===== config.mk =====
export PLATFORM = ihp-sg13g2
export DESIGN_NAME = mmio_port_bank
export DESIGN_NICKNAME = d
export VERILOG_FILES = /design/src/rtl/mmio_pkg.sv /design/src/rtl/mmio_interval_timer.sv /design/src/rtl/mmio_port_bank.sv
export SDC_FILE = /design/constraint.sdc
export NUM_CORES = 1
export LEC_CHECK = 0
export BUFFER_PORTS_ARGS = -buffer_cell sg13g2_buf_2
export CORE_ASPECT_RATIO = 0.9
export CORE_MARGIN = 20
export CORE_UTILIZATION = 53
export CTS_BUF_LIST = sg13g2_buf_16
export CTS_CLUSTER_DIAMETER = 30
export CTS_CLUSTER_SIZE = 5
export DETAILED_ROUTE_END_ITERATION = 8
export GPL_ROUTABILITY_DRIVEN = 0
export PLACE_DENSITY = 0.78
export SYNTH_ARGS = -nofsm -noshare
export SYNTH_HDL_FRONTEND = slang
export SYNTH_HIERARCHICAL = 1
export SYNTH_SLANG_ARGS = --single-unit

===== constraint.sdc =====
create_clock -name clk -period 1.4 [get_ports clk]
set_input_delay 0.14 -clock clk [delete_from_list [all_inputs] [get_ports clk]]
set_output_delay 0.14 -clock clk [all_outputs]
set_load 0.05 [all_outputs]

===== src/rtl/mmio_pkg.sv =====
// Shared register-map constants for the MMIO port bank and its interval timer.
package mmio_pkg;

    localparam int WINDOW_BITS = 5;

    localparam logic [WINDOW_BITS-1:0] OFF_CTRL   = 5'h08;
    localparam logic [WINDOW_BITS-1:0] OFF_STATUS = 5'h09;
    localparam logic [WINDOW_BITS-1:0] OFF_RLD_LO = 5'h0a;
    localparam logic [WINDOW_BITS-1:0] OFF_RLD_HI = 5'h0b;
    localparam logic [WINDOW_BITS-1:0] OFF_CNT_LO = 5'h0c;
    localparam logic [WINDOW_BITS-1:0] OFF_CNT_HI = 5'h0d;
    localparam logic [WINDOW_BITS-1:0] OFF_CYC    = 5'h10;

    localparam int CTRL_IRQ_SW = 0;
    localparam int CTRL_NMI_SW = 1;
    localparam int CTRL_TMR_EN = 2;
    localparam int CTRL_TMR_IE = 3;

endpackage


===== src/rtl/mmio_interval_timer.sv =====
// 16-bit down-counting interval timer with auto-reload and a sticky underflow flag.
module mmio_interval_timer
    import mmio_pkg::*;
#(
    parameter logic [15:0] TIMER_RESET = 16'hffff
) (
    input  logic        clk,
    input  logic        reset_n,
    input  logic        en,
    input  logic        wr_rld_lo,
    input  logic        wr_rld_hi,
    input  logic        clr_flag,
    input  logic [7:0]  wdata,
    output logic [15:0] reload_o,
    output logic [15:0] count_o,
    output logic        flag_o
);

    logic [15:0] reload_q, reload_d;
    logic [15:0] count_q, count_d;
    logic        flag_q, flag_d;
    logic        underflow;

    always_comb begin
        reload_d  = reload_q;
        count_d   = count_q;
        flag_d    = flag_q;
        underflow = 1'b0;
        if (wr_rld_lo) reload_d[7:0] = wdata;
        // A high-byte write restarts the count and takes priority over counting.
        if (wr_rld_hi) begin
            reload_d[15:8] = wdata;
            count_d        = {wdata, reload_q[7:0]};
        end else if (en) begin
            if (count_q == 16'd0) begin
                count_d   = reload_q;
                underflow = 1'b1;
            end else begin
                count_d = count_q - 16'd1;
            end
        end
        if (clr_flag) flag_d = 1'b0;
        if (underflow) flag_d = 1'b1;
    end

    always_ff @(posedge clk or negedge reset_n) begin
        if (!reset_n) begin
            reload_q <= TIMER_RESET;
            count_q  <= TIMER_RESET;
            flag_q   <= 1'b0;
        end else begin
            reload_q <= reload_d;
            count_q  <= count_d;
            flag_q   <= flag_d;
        end
    end

    assign reload_o = reload_q;
    assign count_o  = count_q;
    assign flag_o   = flag_q;

endmodule


===== src/rtl/mmio_port_bank.sv =====
// 6502-bus MMIO block: R/W output ports, irq/nmi control, interval timer and a
// free-running cycle counter with a coherent multi-byte snapshot.
module mmio_port_bank
    import mmio_pkg::*;
#(
    parameter logic [15:0] BASE_ADDR   = 16'hbfe0,
    parameter int          NUM_PORTS   = 4,
    parameter int          CNT_W       = 32,
    parameter logic [15:0] TIMER_RESET = 16'hffff
) (
    input  logic                   clk,
    input  logic                   reset_n,
    input  logic                   ready,
    input  logic [15:0]            addr_next,
    input  logic                   we_next,
    input  logic [7:0]             data_i,
    output logic [7:0]             data_o,
    output logic                   cs_o,
    output logic [NUM_PORTS*8-1:0] port_o,
    output logic [NUM_PORTS-1:0]   port_wr_o,
    output logic                   irq,
    output logic                   nmi
);

    logic                   hit, wr, rd;
    logic [4:0]             off;
    logic [NUM_PORTS*8-1:0] port_q, port_d;
    logic [NUM_PORTS-1:0]   port_wr_q, port_wr_d;
    logic [3:0]             ctrl_q, ctrl_d;
    logic [CNT_W-1:0]       cyc_q, cyc_d;
    logic [CNT_W-1:0]       shadow_q, shadow_d;
    logic [7:0]             data_q, data_d;
    logic                   cs_q, cs_d;
    logic [7:0]             rdata;
    logic [15:0]            tmr_reload, tmr_count;
    logic                   tmr_flag;

    assign hit = (addr_next[15:WINDOW_BITS] == BASE_ADDR[15:WINDOW_BITS]);
    assign off = addr_next[WINDOW_BITS-1:0];
    assign wr  = hit & we_next & ready;
    assign rd  = hit & ~we_next & ready;

    mmio_interval_timer #(
        .TIMER_RESET(TIMER_RESET)
    ) u_timer (
        .clk      (clk),
        .reset_n  (reset_n),
        .en       (ctrl_q[CTRL_TMR_EN]),
        .wr_rld_lo(wr && (off == OFF_RLD_LO)),
        .wr_rld_hi(wr && (off == OFF_RLD_HI)),
        .clr_flag (wr && (off == OFF_STATUS) && data_i[0]),
        .wdata    (data_i),
        .reload_o (tmr_reload),
        .count_o  (tmr_count),
        .flag_o   (tmr_flag)
    );

    always_comb begin
        port_d    = port_q;
        port_wr_d = '0;
        for (int i = 0; i < NUM_PORTS; i++) begin
            if (wr && (off == 5'(i))) begin
                port_d[8*i +: 8] = data_i;
                port_wr_d[i]     = 1'b1;
            end
        end
        ctrl_d = ctrl_q;
        if (wr && (off == OFF_CTRL)) ctrl_d = data_i[3:0];
        cyc_d    = cyc_q + CNT_W'(1);
        shadow_d = shadow_q;
        if (rd && (off == OFF_CYC)) shadow_d = cyc_q;
    end

    // Read mux sees pre-update register values, so a write returns old data.
    always_comb begin
        rdata = 8'h00;
        for (int i = 0; i < NUM_PORTS; i++) begin
            if (off == 5'(i)) rdata = port_q[8*i +: 8];
        end
        case (off)
            OFF_CTRL:   rdata = {4'b0000, ctrl_q};
            OFF_STATUS: rdata = {7'b0000000, tmr_flag};
            OFF_RLD_LO: rdata = tmr_reload[7:0];
            OFF_RLD_HI: rdata = tmr_reload[15:8];
            OFF_CNT_LO: rdata = tmr_count[7:0];
            OFF_CNT_HI: rdata = tmr_count[15:8];
            default:    ;
        endcase
        for (int b = 0; b < CNT_W/8; b++) begin
            if (off == (OFF_CYC + 5'(b))) begin
                rdata = (b == 0) ? cyc_q[8*b +: 8] : shadow_q[8*b +: 8];
            end
        end
        data_d = ready ? rdata : data_q;
        cs_d   = ready ? hit : cs_q;
    end

    always_ff @(posedge clk or negedge reset_n) begin
        if (!reset_n) begin
            port_q    <= '0;
            port_wr_q <= '0;
            ctrl_q    <= '0;
            cyc_q     <= '0;
            shadow_q  <= '0;
            data_q    <= '0;
            cs_q      <= 1'b0;
        end else begin
            port_q    <= port_d;
            port_wr_q <= port_wr_d;
            ctrl_q    <= ctrl_d;
            cyc_q     <= cyc_d;
            shadow_q  <= shadow_d;
            data_q    <= data_d;
            cs_q      <= cs_d;
        end
    end

    assign data_o    = data_q;
    assign cs_o      = cs_q;
    assign port_o    = port_q;
    assign port_wr_o = port_wr_q;
    assign irq       = ctrl_q[CTRL_IRQ_SW] | (tmr_flag & ctrl_q[CTRL_TMR_IE]);
    assign nmi       = ctrl_q[CTRL_NMI_SW];

endmodule

==> results of run 1 <==
[metrics by stage]
stage                     setup TNS, ns  cell area, um^2
after floorplan                       0            12600
after global placement           -0.406            13600
after detailed placement         -0.633            13600
after CTS                             0            15900
after global routing             -0.132            16000
final                                 0            16000
[kinds of logic after synthesis]
logic type	Yosys count	share of synthesized area
AO/OA/AOI/OAI	95	0.0767
XOR/XNOR	35	0.0405
buffers and inverters	87	0.0502
flip-flops	138	0.539
multiplexers	84	0.121
AND/OR/NAND/NOR	233	0.173
[power groups by stage]
stage | registers [mW] | clock network [mW] | logic (mW)
floorplan | 5.37 | 0 | 0.106
global placement | 5.33 | 0 | 0.304
detailed placement | 5.33 | 0 | 0.309
CTS | 5.30 | 6.84 | 0.313
global route | 5.30 | 7.05 | 0.339
finish | 5.30 | 6.84 | 0.319
[worst max-delay path: cells and delay by family, from the launching register on]
kind	cells	cell delay (ns)
flip-flops	1	0.19
XOR/XNOR	1	0.10
AND/OR/NAND/NOR	4	0.68
buffers and inverters	2	0.25
[cell type report]
class	instances	area [um^2]
sequential	138	6770
fill	968	6660
multi-input combinational	447	5170
clock buffer	49	2220
timing repair buffer	182	1510
inverter	44	241
clock inverter	10	54.4
[layer usage]
layer	global-route usage	vias to the layer above
Metal1	-	2887
Metal2	0.277	2871
Metal3	0.153	342
Metal4	0.00748	13
Metal5	0	-
[cell usage in the layout, fill, tap and decap left out, drive strengths merged]
master | synthesis | layout
or4 | 1 | 1
nor2b | 12 | 12
nand4 | 32 | 32
or2 | 2 | 2
a21o | 5 | 5
a21oi | 37 | 37
a22oi | 13 | 13
xor2 | 7 | 7
and3 | 8 | 8
mux2 | 84 | 84
inv | 44 | 54
nand2b | 10 | 10
nand2 | 36 | 36
o21ai | 29 | 29
a221oi | 11 | 11
nand3 | 42 | 42
xnor2 | 28 | 28
and2 | 16 | 16
nor3 | 25 | 25
and4 | 4 | 4
nor2 | 33 | 33
dfrbpq | 138 | 138
buf | 43 | 231
nor4 | 12 | 12
[worst paths after layout]
path	start	to	slack [ns]	depth (start not counted)
setup / recovery	cyc_q[2]	cyc_q[28]	0.06	7
hold / removal	data_i[7]	u_timer/reload_o[7]	0.08	2
setup reg to reg	cyc_q[2]	cyc_q[28]	0.06	7
hold reg to reg	cyc_q[28]	cyc_q[28]	0.28	1
max in group asynchronous	reset_n	cyc_q[3]	0.74	3
min in group asynchronous	reset_n	u_timer/count_o[3]	0.28	2
[sequential cells by signal (all words and copies together), names as in the netlist, 4 cells and up]
| signal | flops |
|---|---|
| ctrl_q | 4 |
| cyc_q | 32 |
| data_o | 8 |
| port_o | 32 |
| port_wr_o | 4 |
| shadow_q | 24 |
| u_timer/count_o | 16 |
| u_timer/reload_o | 16 |
[what timing repair did]
action	CTS	global route
endpoints found under the setup margin	4	10
gates resized for setup	0	6
pin swaps	0	6
setup buffers	1	4
==> flow_summary.json, run 1 <==
{
  "status": "finished with violations",
  "violations": "max-fanout violations",
  "holdWs_ns": 0.0778,
  "finalNetCount": 890,
  "avgSynthCellArea_um2": 18.7,
  "synth_top_area_frac": 0.539,
  "dp_hpwl_um": 21600,
  "layout-drive-gt1-share": 0.176,
  "die_w_um": 202,
  "synth-main-ff-cell": "dfrbpq_1",
  "hold_buffers": 0,
  "grt_pass1_vias": 6041,
  "dpl.cell_count": 806,
  "internal_power_mw": 10.5,
  "cellLeakagePower_nw": 555,
  "syn_to_final_growth_pct": 27.2,
  "max_slew_margin": 0.845,
  "port_buffers": 74,
  "vias_per_cell": 7.03,
  "cp_slowest_stage_delay_ns": 0.21,
  "fp.dieH_um": 186,
  "netlist_top_cells_count": "dfrbpq_1 (138), mux2_1 (84), inv_1 (43)",
  "cts_buffers": 49,
  "dieArea_mm2": 0.0376,
  "synthCells": 672,
  "synth.most_common_cell": "dfrbpq_1",
  "p_total_mw": 12.5,
  "routed_wl_um": 29400,
  "start_kind": "register",
  "fin_crit_ns": 1.34,
  "clk_pin_slew_ns": 0.02,
  "peakVddDrop_uv": 13300,
  "yosys.area.top_type": "dfrbpq_1",
  "wl_metal2_um": 15400,
  "wl_metal3_um": 11900,
  "grt_max_degree": 17,
  "post-route-util": 0.706,
  "grt.total_usage": 0.105,
  "drt_iter0_markers": 510,
  "wire_per_inst_um": 33.8,
  "io_pins": 75,
  "crit_required_ns": 1.57,
  "ys_seq_elements": 138,
  "final_cells": 870,
  "drv_cap": 0,
  "clk_latency_ns": 0.28,
  "syn-cell-area_mm2": 0.0126,
  "critical_path_class": "register to register",
  "initial_utilization": 0.555,
  "p_sw_mw": 1.98,
  "layout_setup_ws_ns": 0.0596,
  "wl_metal4_um": 1980,
  "grt_pass1_wl_um": 44800,
  "path_cells": "and4_1, nand4_1, nor4_2, buf_2, buf_1, nand3_1, xnor2_1",
  "worst_slew_pin_slew_ns": 0.388,
  "clock_sinks": 138,
  "hold_path_class": "input port to register",
  "pwr_density_cell_mw_per_mm2": 780,
  "worstPathMaxFanout": 7,
  "antenna_found_initial": 0,
  "core_area_mm2": 0.0226,
  "hold_viol": 0,
  "vias": 6113,
  "cts_root_buffer": "buf_16",
  "final-setup-viol-count": 0,
  "fin_crit_sh": 0.957,
  "drtPass1Iterations": 5,
  "drv_slew": 0,
  "synth_fp_nets": 700,
  "cts.htree.levels": 5,
  "num_rows": 37,
  "drv_fanout": 1,
  "crit_path_end_kind": "register",
  "tritoncts": "done",
  "ys_seq_area_frac": 0.539,
  "drc": 0,
  "critPathArrivalTime_ns": 1.51,
  "swShare": 0.159,
  "clkPwrFrac": 0.549,
  "diodes": 0,
  "ant_nets": 0,
  "top_layer_used": "Metal5",
  "clock_skew_ns": 0.00448,
  "synth.distinct_cells": 33,
  "taps": 0,
  "rsz0062_at_grt": "yes",
  "max_freq_mhz": 746,
  "pwr-share-seq": 0.426,
  "cts.path.max_buffers": 3,
  "critical-path-slowest-cell": "nor4_2",
  "p_comb_frac": 0.026,
  "overflow": 0,
  "yosysWarningCount": 4,
  "synth.area.top_cells": "dfrbpq_1 (54%), mux2_1 (12%), xnor2_1 (3.2%)",
  "dp_slack_ns": -0.0515
}
Note: power is estimated with default switching activity, not from simulation.
==> run 2, diff against run 1 <==
Settings changed: ABC_AREA set to 1, CORE_UTILIZATION 53 to 52, PLACE_DENSITY 0.78 to 0.77.
==> run 2 against run 1 <==
The flow finishes with violations (max-fanout violations, negative setup slack). Utilization grew 2.2 points. Worst hold slack worse by 0.054 ns. Critical endpoint is now cyc_q[30]. Critical path type unchanged. Largest power group unchanged. Routed wire length increased by 13%. Sequential cell count is the same. Via count grew 9.4%. Largest cell class unchanged.
==> flow_summary.json, run 2 <==
{
  "status": "finished with violations",
  "violations": "max-fanout violations, negative setup slack",
  "vias_per_cell": 6.69,
  "critPathBufInv": 1,
  "cellLeakagePower_nw": 524,
  "clkPwrFrac": 0.552,
  "netlist_top_cells_count": "dfrbpq_1 (138), nand2_1 (135), inv_1 (103)",
  "synth_compound_gate_area_share": 0.131,
  "dieArea_mm2": 0.0363,
  "drc": 0,
  "grt.total_usage": 0.125,
  "routed_wl_um": 33100,
  "drv_cap": 0,
  "synthSimpleGateAreaFrac": 0.197,
  "max_freq_mhz": 493,
  "cts.path.max_buffers": 3,
  "cts_buffers": 49,
  "crit_path_end_kind": "register",
  "synth_top_area_frac": 0.575,
  "critPathArrivalTime_ns": 2.20,
  "clock_skew_ns": 0.0107,
  "drt_iter0_markers": 631,
  "hold_path_depth": 2,
  "clk_pin_slew_ns": 0.02,
  "synth.area.top_cells": "dfrbpq_1 (57%), nand2_1 (8.3%), o21ai_1 (6.6%)",
  "wl_metal3_um": 13800,
  "syn-cell-area_mm2": 0.0118,
  "synthXorXnorAreaFrac": 0.0284,
  "rsz0062_at_grt": "yes",
  "synth_fp_nets": 751,
  "whs_endpoint": "u_timer/reload_o[5]",
  "hold_start": "data_i[5]",
  "yosys.area.top_type": "dfrbpq_1",
  "fin_crit_sh": 1.45,
  "drv_slew": 0,
  "final-setup-viol-count": 35,
  "drv_fanout": 1,
  "die_w_um": 199,
  "dp_hpwl_um": 21800,
  "worstPathMaxFanout": 5,
  "avgSynthCellArea_um2": 16.3,
  "hold_viol": 0,
  "vias": 6690,
  "grt_pass1_vias": 6728,
  "layout_common_cells": "dfrbpq_1 (133), nand2_1 (120), buf_1 (114)",
  "r2r-start": "cyc_q[0]",
  "finalNetCount": 1020,
  "p_sw_mw": 1.98,
  "synth-main-ff-cell": "dfrbpq_1",
  "cts.htree.levels": 5,
  "drtPass1Iterations": 4,
  "io_pins": 75,
  "path_cells": "nand2_2, nor3_2, nand4_1, nor3_2, nand4_1, nor3_2, nand4_1, nor3_2, nand4_1, buf_4, nor2_2, nand3_1, nand2_1, nand2_1",
  "tritoncts": "done",
  "internal_power_mw": 10.5,
  "p_comb_frac": 0.020,
  "grt_max_degree": 17,
  "r2r_slack_ns": -0.63,
  "wl_metal2_um": 15400,
  "max_slew_margin": 0.870,
  "diodes": 0,
  "port_buffers": 74,
  "fin_setup_tns_ns": -11.20,
  "antenna_found_initial": 0,
  "synth.most_common_cell": "dfrbpq_1",
  "clock_sinks": 138,
  "fillCellCount": 887,
  "swShare": 0.159,
  "synth_comb_area_leader": "simple AND/OR/NAND/NOR gates",
  "cp_slowest_stage_delay_ns": 0.19,
  "synth.distinct_cells": 26,
  "ant_nets": 0,
  "dp_slack_ns": -0.432,
  "wl_metal4_um": 3810,
  "critical_path_class": "register to register",
  "syn_to_final_growth_pct": 36.7,
  "pwr-share-seq": 0.429,
  "num_rows": 37,
  "mostFrequentLayoutCell": "dfrbpq_1",
  "yosysWarningCount": 4,
  "cp_top_family": "simple AND/OR/NAND/NOR gates",
  "hold_path_class": "input port to register",
  "start_kind": "register",
  "r2r-end": "cyc_q[30]",
  "worst_slew_pin_slew_ns": 0.326,
  "ys_seq_elements": 138,
  "reg2reg_depth": 14,
  "overflow": 0,
  "clk_latency_ns": 0.29,
  "core_area_mm2": 0.0221,
  "cts_root_buffer": "buf_16",
  "crit_required_ns": 1.57,
  "peakVddDrop_uv": 9980,
  "synthCells": 723,
  "fp.dieH_um": 183,
  "ys_seq_area_frac": 0.575,
  "taps": 0,
  "pwr_density_cell_mw_per_mm2": 776,
  "wire_per_inst_um": 33.1,
  "muxShareOfSynthArea": 0.00771,
  "initial_utilization": 0.533,
  "layout-drive-gt1-share": 0.221,
  "fin_crit_ns": 2.03,
  "post-route-util": 0.728,
  "grt_pass1_wl_um": 50600,
  "critical-path-slowest-cell": "dfrbpq_2",
  "layout_setup_ws_ns": -0.628
}
[run 2: what timing repair did]
action,4_1_cts,5_1_grt
endpoints found under the hold margin,1,0
setup buffers,75,16
gates resized for setup,18,34
pin swaps,18,25
endpoints found under the setup margin,34,47
hold buffers,1,0
[run 2: final cells by class]
class                           count  area (um^2)  share of cell area
Sequential cell                   138         6770               0.421
Multi-Input combinational cell    463         4380               0.272
Clock buffer                       49         2220               0.138
Timing Repair Buffer              235         2070               0.129
Inverter                          105          584              0.0363
Clock inverter                     10         54.4             0.00339
[run 2: metrics by stage]
step	hold slack, ns	cell area [um^2]	cells	power [mW]
final	0.0233	16100	1000	12.5
after global routing	0.0134	16100	1000	12.7
after CTS	0.00233	16300	1043	12.4
after detailed placement	0.278	13400	911	5.61
after global placement	0.277	13400	911	5.60
after floorplan	0.212	11800	723	5.46
[run 2: cell families after synthesis]
group | after synthesis
simple gates | 279
mux | 5
compound gates | 156
xor+xnor | 23
flops | 138
buf+inv | 122
[run 2: worst max path at each step]
stage | from | end | slack, ns | cells past startpoint
floorplan | cyc_q[1] | cyc_q[29] | -0.80 | 12
global route | cyc_q[0] | cyc_q[29] | -0.80 | 14
finish | cyc_q[0] | cyc_q[30] | -0.63 | 14
global placement | cyc_q[2] | cyc_q[30] | -0.34 | 13
CTS | cyc_q[2] | cyc_q[29] | -0.48 | 13
detailed placement | cyc_q[2] | cyc_q[30] | -0.43 | 14
[run 2: power groups by stage]
stage	combinational [mW]	sequential [mW]	clock, mW
final	0.244	5.34	6.88
after global routing	0.262	5.34	7.08
after CTS	0.237	5.34	6.83
after detailed placement	0.229	5.38	0
after global placement	0.224	5.38	0
after floorplan	0.0498	5.41	0
[run 2: layer usage]
layer,up-vias,global-route usage,part of all wire
Metal5,-,0,0.0034
Metal2,3149,0.310,0.47
Metal1,3063,-,-
Metal4,10,0.0233,0.11
Metal3,468,0.183,0.42
==> run 3, diff against run 2 <==
Settings changed: CORE_UTILIZATION 52 to 50, GPL_TIMING_DRIVEN set to 0, PLACE_DENSITY 0.77 to 0.75, SLEW_MARGIN set to 10.
==> run 3 against run 2 <==
The flow still finishes with violations (max-fanout violations, negative setup slack). Cell count rose by 1.3%. Register-to-register slack got worse by 0.35 ns. Clock skew fell by 0.0067 ns. Fmax fell by 15%. Critical path depth rose by 2. Setup slack got worse by 0.35 ns. Sequential power barely moved. Routed wire length rose by 4.9%. Critical endpoint is now cyc_q[29]. Highest routed layer unchanged.
==> flow_summary.json, run 3 (same netlist as run 2, synthesis figures left out) <==
{
  "cp_slowest_stage_delay_ns": 0.19,
  "r2r_slack_ns": -0.97,
  "pwr_density_cell_mw_per_mm2": 766,
  "hold_viol": 0,
  "crit_start": "cyc_q[0]",
  "cpMostUsedCell": "nor3_2",
  "vias_per_cell": 6.77,
  "taps": 0,
  "fin_crit_sh": 1.70,
  "fp.dieH_um": 186,
  "r2r-end": "cyc_q[29]",
  "drtPass1Iterations": 5,
  "dp_hpwl_um": 21700,
  "routed_wl_um": 34700,
  "p_total_mw": 12.5,
  "grt_use_metal2": 0.318,
  "vias": 6854,
  "wire_per_inst_um": 34.3,
  "layout_setup_ws_ns": -0.974,
  "crit_path_end_kind": "register",
  "top_usage_layer": "Metal2",
  "crit_required_ns": 1.57,
  "drv_fanout": 1,
  "core_area_mm2": 0.0226,
  "hold_path_class": "input port to register",
  "drv_cap": 0,
  "start_kind": "register",
  "critPathArrivalTime_ns": 2.54,
  "grt_pass1_vias": 6764,
  "peakVddDrop_uv": 15500,
  "grt_pass1_wl_um": 51800,
  "cts.path.max_buffers": 3,
  "antenna_found_initial": 0,
  "crit_end": "cyc_q[29]",
  "holdWs_ns": 0.0469,
  "grt_max_degree": 17,
  "initial_utilization": 0.522,
  "finalNetCount": 1033,
  "cts_buffers": 49,
  "max_slew_margin": 0.816,
  "clk_latency_ns": 0.29,
  "final_area_mm2": 0.0163,
  "diodes": 0,
  "grt.total_usage": 0.124,
  "wl_metal3_um": 14500,
  "postPlaceCellArea_mm2": 0.0128,
  "fin_crit_ns": 2.37,
  "clock_sinks": 138,
  "final_cells": 1013,
  "critical-path-slowest-cell": "dfrbpq_2",
  "overflow": 0,
  "clk_pin_slew_ns": 0.02,
  "drt_iter0_markers": 577,
  "violations": "max-fanout violations, negative setup slack",
  "io_pins": 75,
  "critical_path_class": "register to register",
  "layout_common_cells": "buf_1 (132), dfrbpq_1 (132), nand2_1 (120)",
  "cts_root_buffer": "buf_16",
  "wl_metal4_um": 3280,
  "final-setup-viol-count": 42,
  "tritoncts": "done",
  "dpl.cell_count": 841,
  "path_cells": "nand2_2, nor3_2, buf_1, nand4_1, buf_2, nor3_2, nand4_1, nor3_2, nand4_1, buf_2, nor3_2, nand4_1, buf_4, nor3_2, nand3_1, nand2_1",
  "wl_metal2_um": 16800,
  "max_freq_mhz": 421,
  "num_rows": 37,
  "reg2reg_depth": 16,
  "syn_to_final_growth_pct": 38.3,
  "worst_slew_pin_slew_ns": 0.461,
  "cts.htree.levels": 5,
  "drv_slew": 0,
  "clock_skew_ns": 0.00403,
  "grtUsagemetal4": 0.0149,
  "ant_nets": 0,
  "drc": 0,
  "die_w_um": 202,
  "dieArea_mm2": 0.0374,
  "port_buffers": 74,
  "status": "finished with violations",
  "dp_slack_ns": -1.48,
  "layout-drive-gt1-share": 0.223,
  "worstPathMaxFanout": 5,
  "r2r-start": "cyc_q[0]",
  "metal3_usage": 0.183,
  "cellLeakagePower_nw": 553,
  "rsz0062_at_grt": "yes"
}
## run 3: routing by layer
metal / vias to the layer above / part of all wire
Metal5: - / 0.0026
Metal4: 15 / 0.094
Metal3: 512 / 0.42
Metal2: 3224 / 0.48
Metal1: 3103 / -
## run 3: report_power, final
group          total [mW]  switching (mW)  internal, mW
sequential           5.34         0.00575          5.34
clock                6.86            1.78          5.08
combinational       0.248           0.182        0.0660
## run 3: worst max-delay path, delay by kind of cell, from the launching register on
family | cells | cell delay, ns
simple gates | 12 | 1.57
buf+inv | 4 | 0.48
flops | 1 | 0.19
## run 3: worst min path at each step
stage | startpoint | to | slack [ns] | cells past startpoint
after detailed placement | cyc_q[0] | cyc_q[0] | 0.27 | 1
after global routing | data_i[3] | u_timer/reload_o[3] | 0.02 | 2
after global placement | cyc_q[12] | cyc_q[12] | 0.27 | 1
after floorplan | data_i[0] | u_timer/reload_o[0] | 0.21 | 1
after CTS | data_i[3] | u_timer/reload_o[3] | 0.01 | 2
final | data_i[3] | u_timer/reload_o[3] | 0.05 | 2
## run 3: metrics by stage
stage,TNS [ns],util
final,-21.63,0.721
after global placement,-126.97,0.552
after floorplan,-11.23,-
after global routing,-26.14,0.721
after detailed placement,-56.41,0.566
after CTS,-19.36,0.718
## run 3: layout make-up
cell class / count / area (um^2)
sequential: 138 / 6770
fill: 896 / 6290
inverter: 105 / 597
timing repair buffer: 231 / 2070
multi-input combinational: 463 / 4410
clock buffer: 49 / 2220
clock inverter: 10 / 54.4
buffer: 17 / 142
## run 3: what timing repair did
| action | 4_1_cts | 5_1_grt |
|---|---|---|
| setup buffers | 176 | 41 |
| setup endpoints to repair | 84 | 84 |
| hold buffers | 3 | 0 |
| hold endpoints to repair | 3 | 0 |
| gates resized for setup | 33 | 63 |
| pin swaps | 33 | 36 |
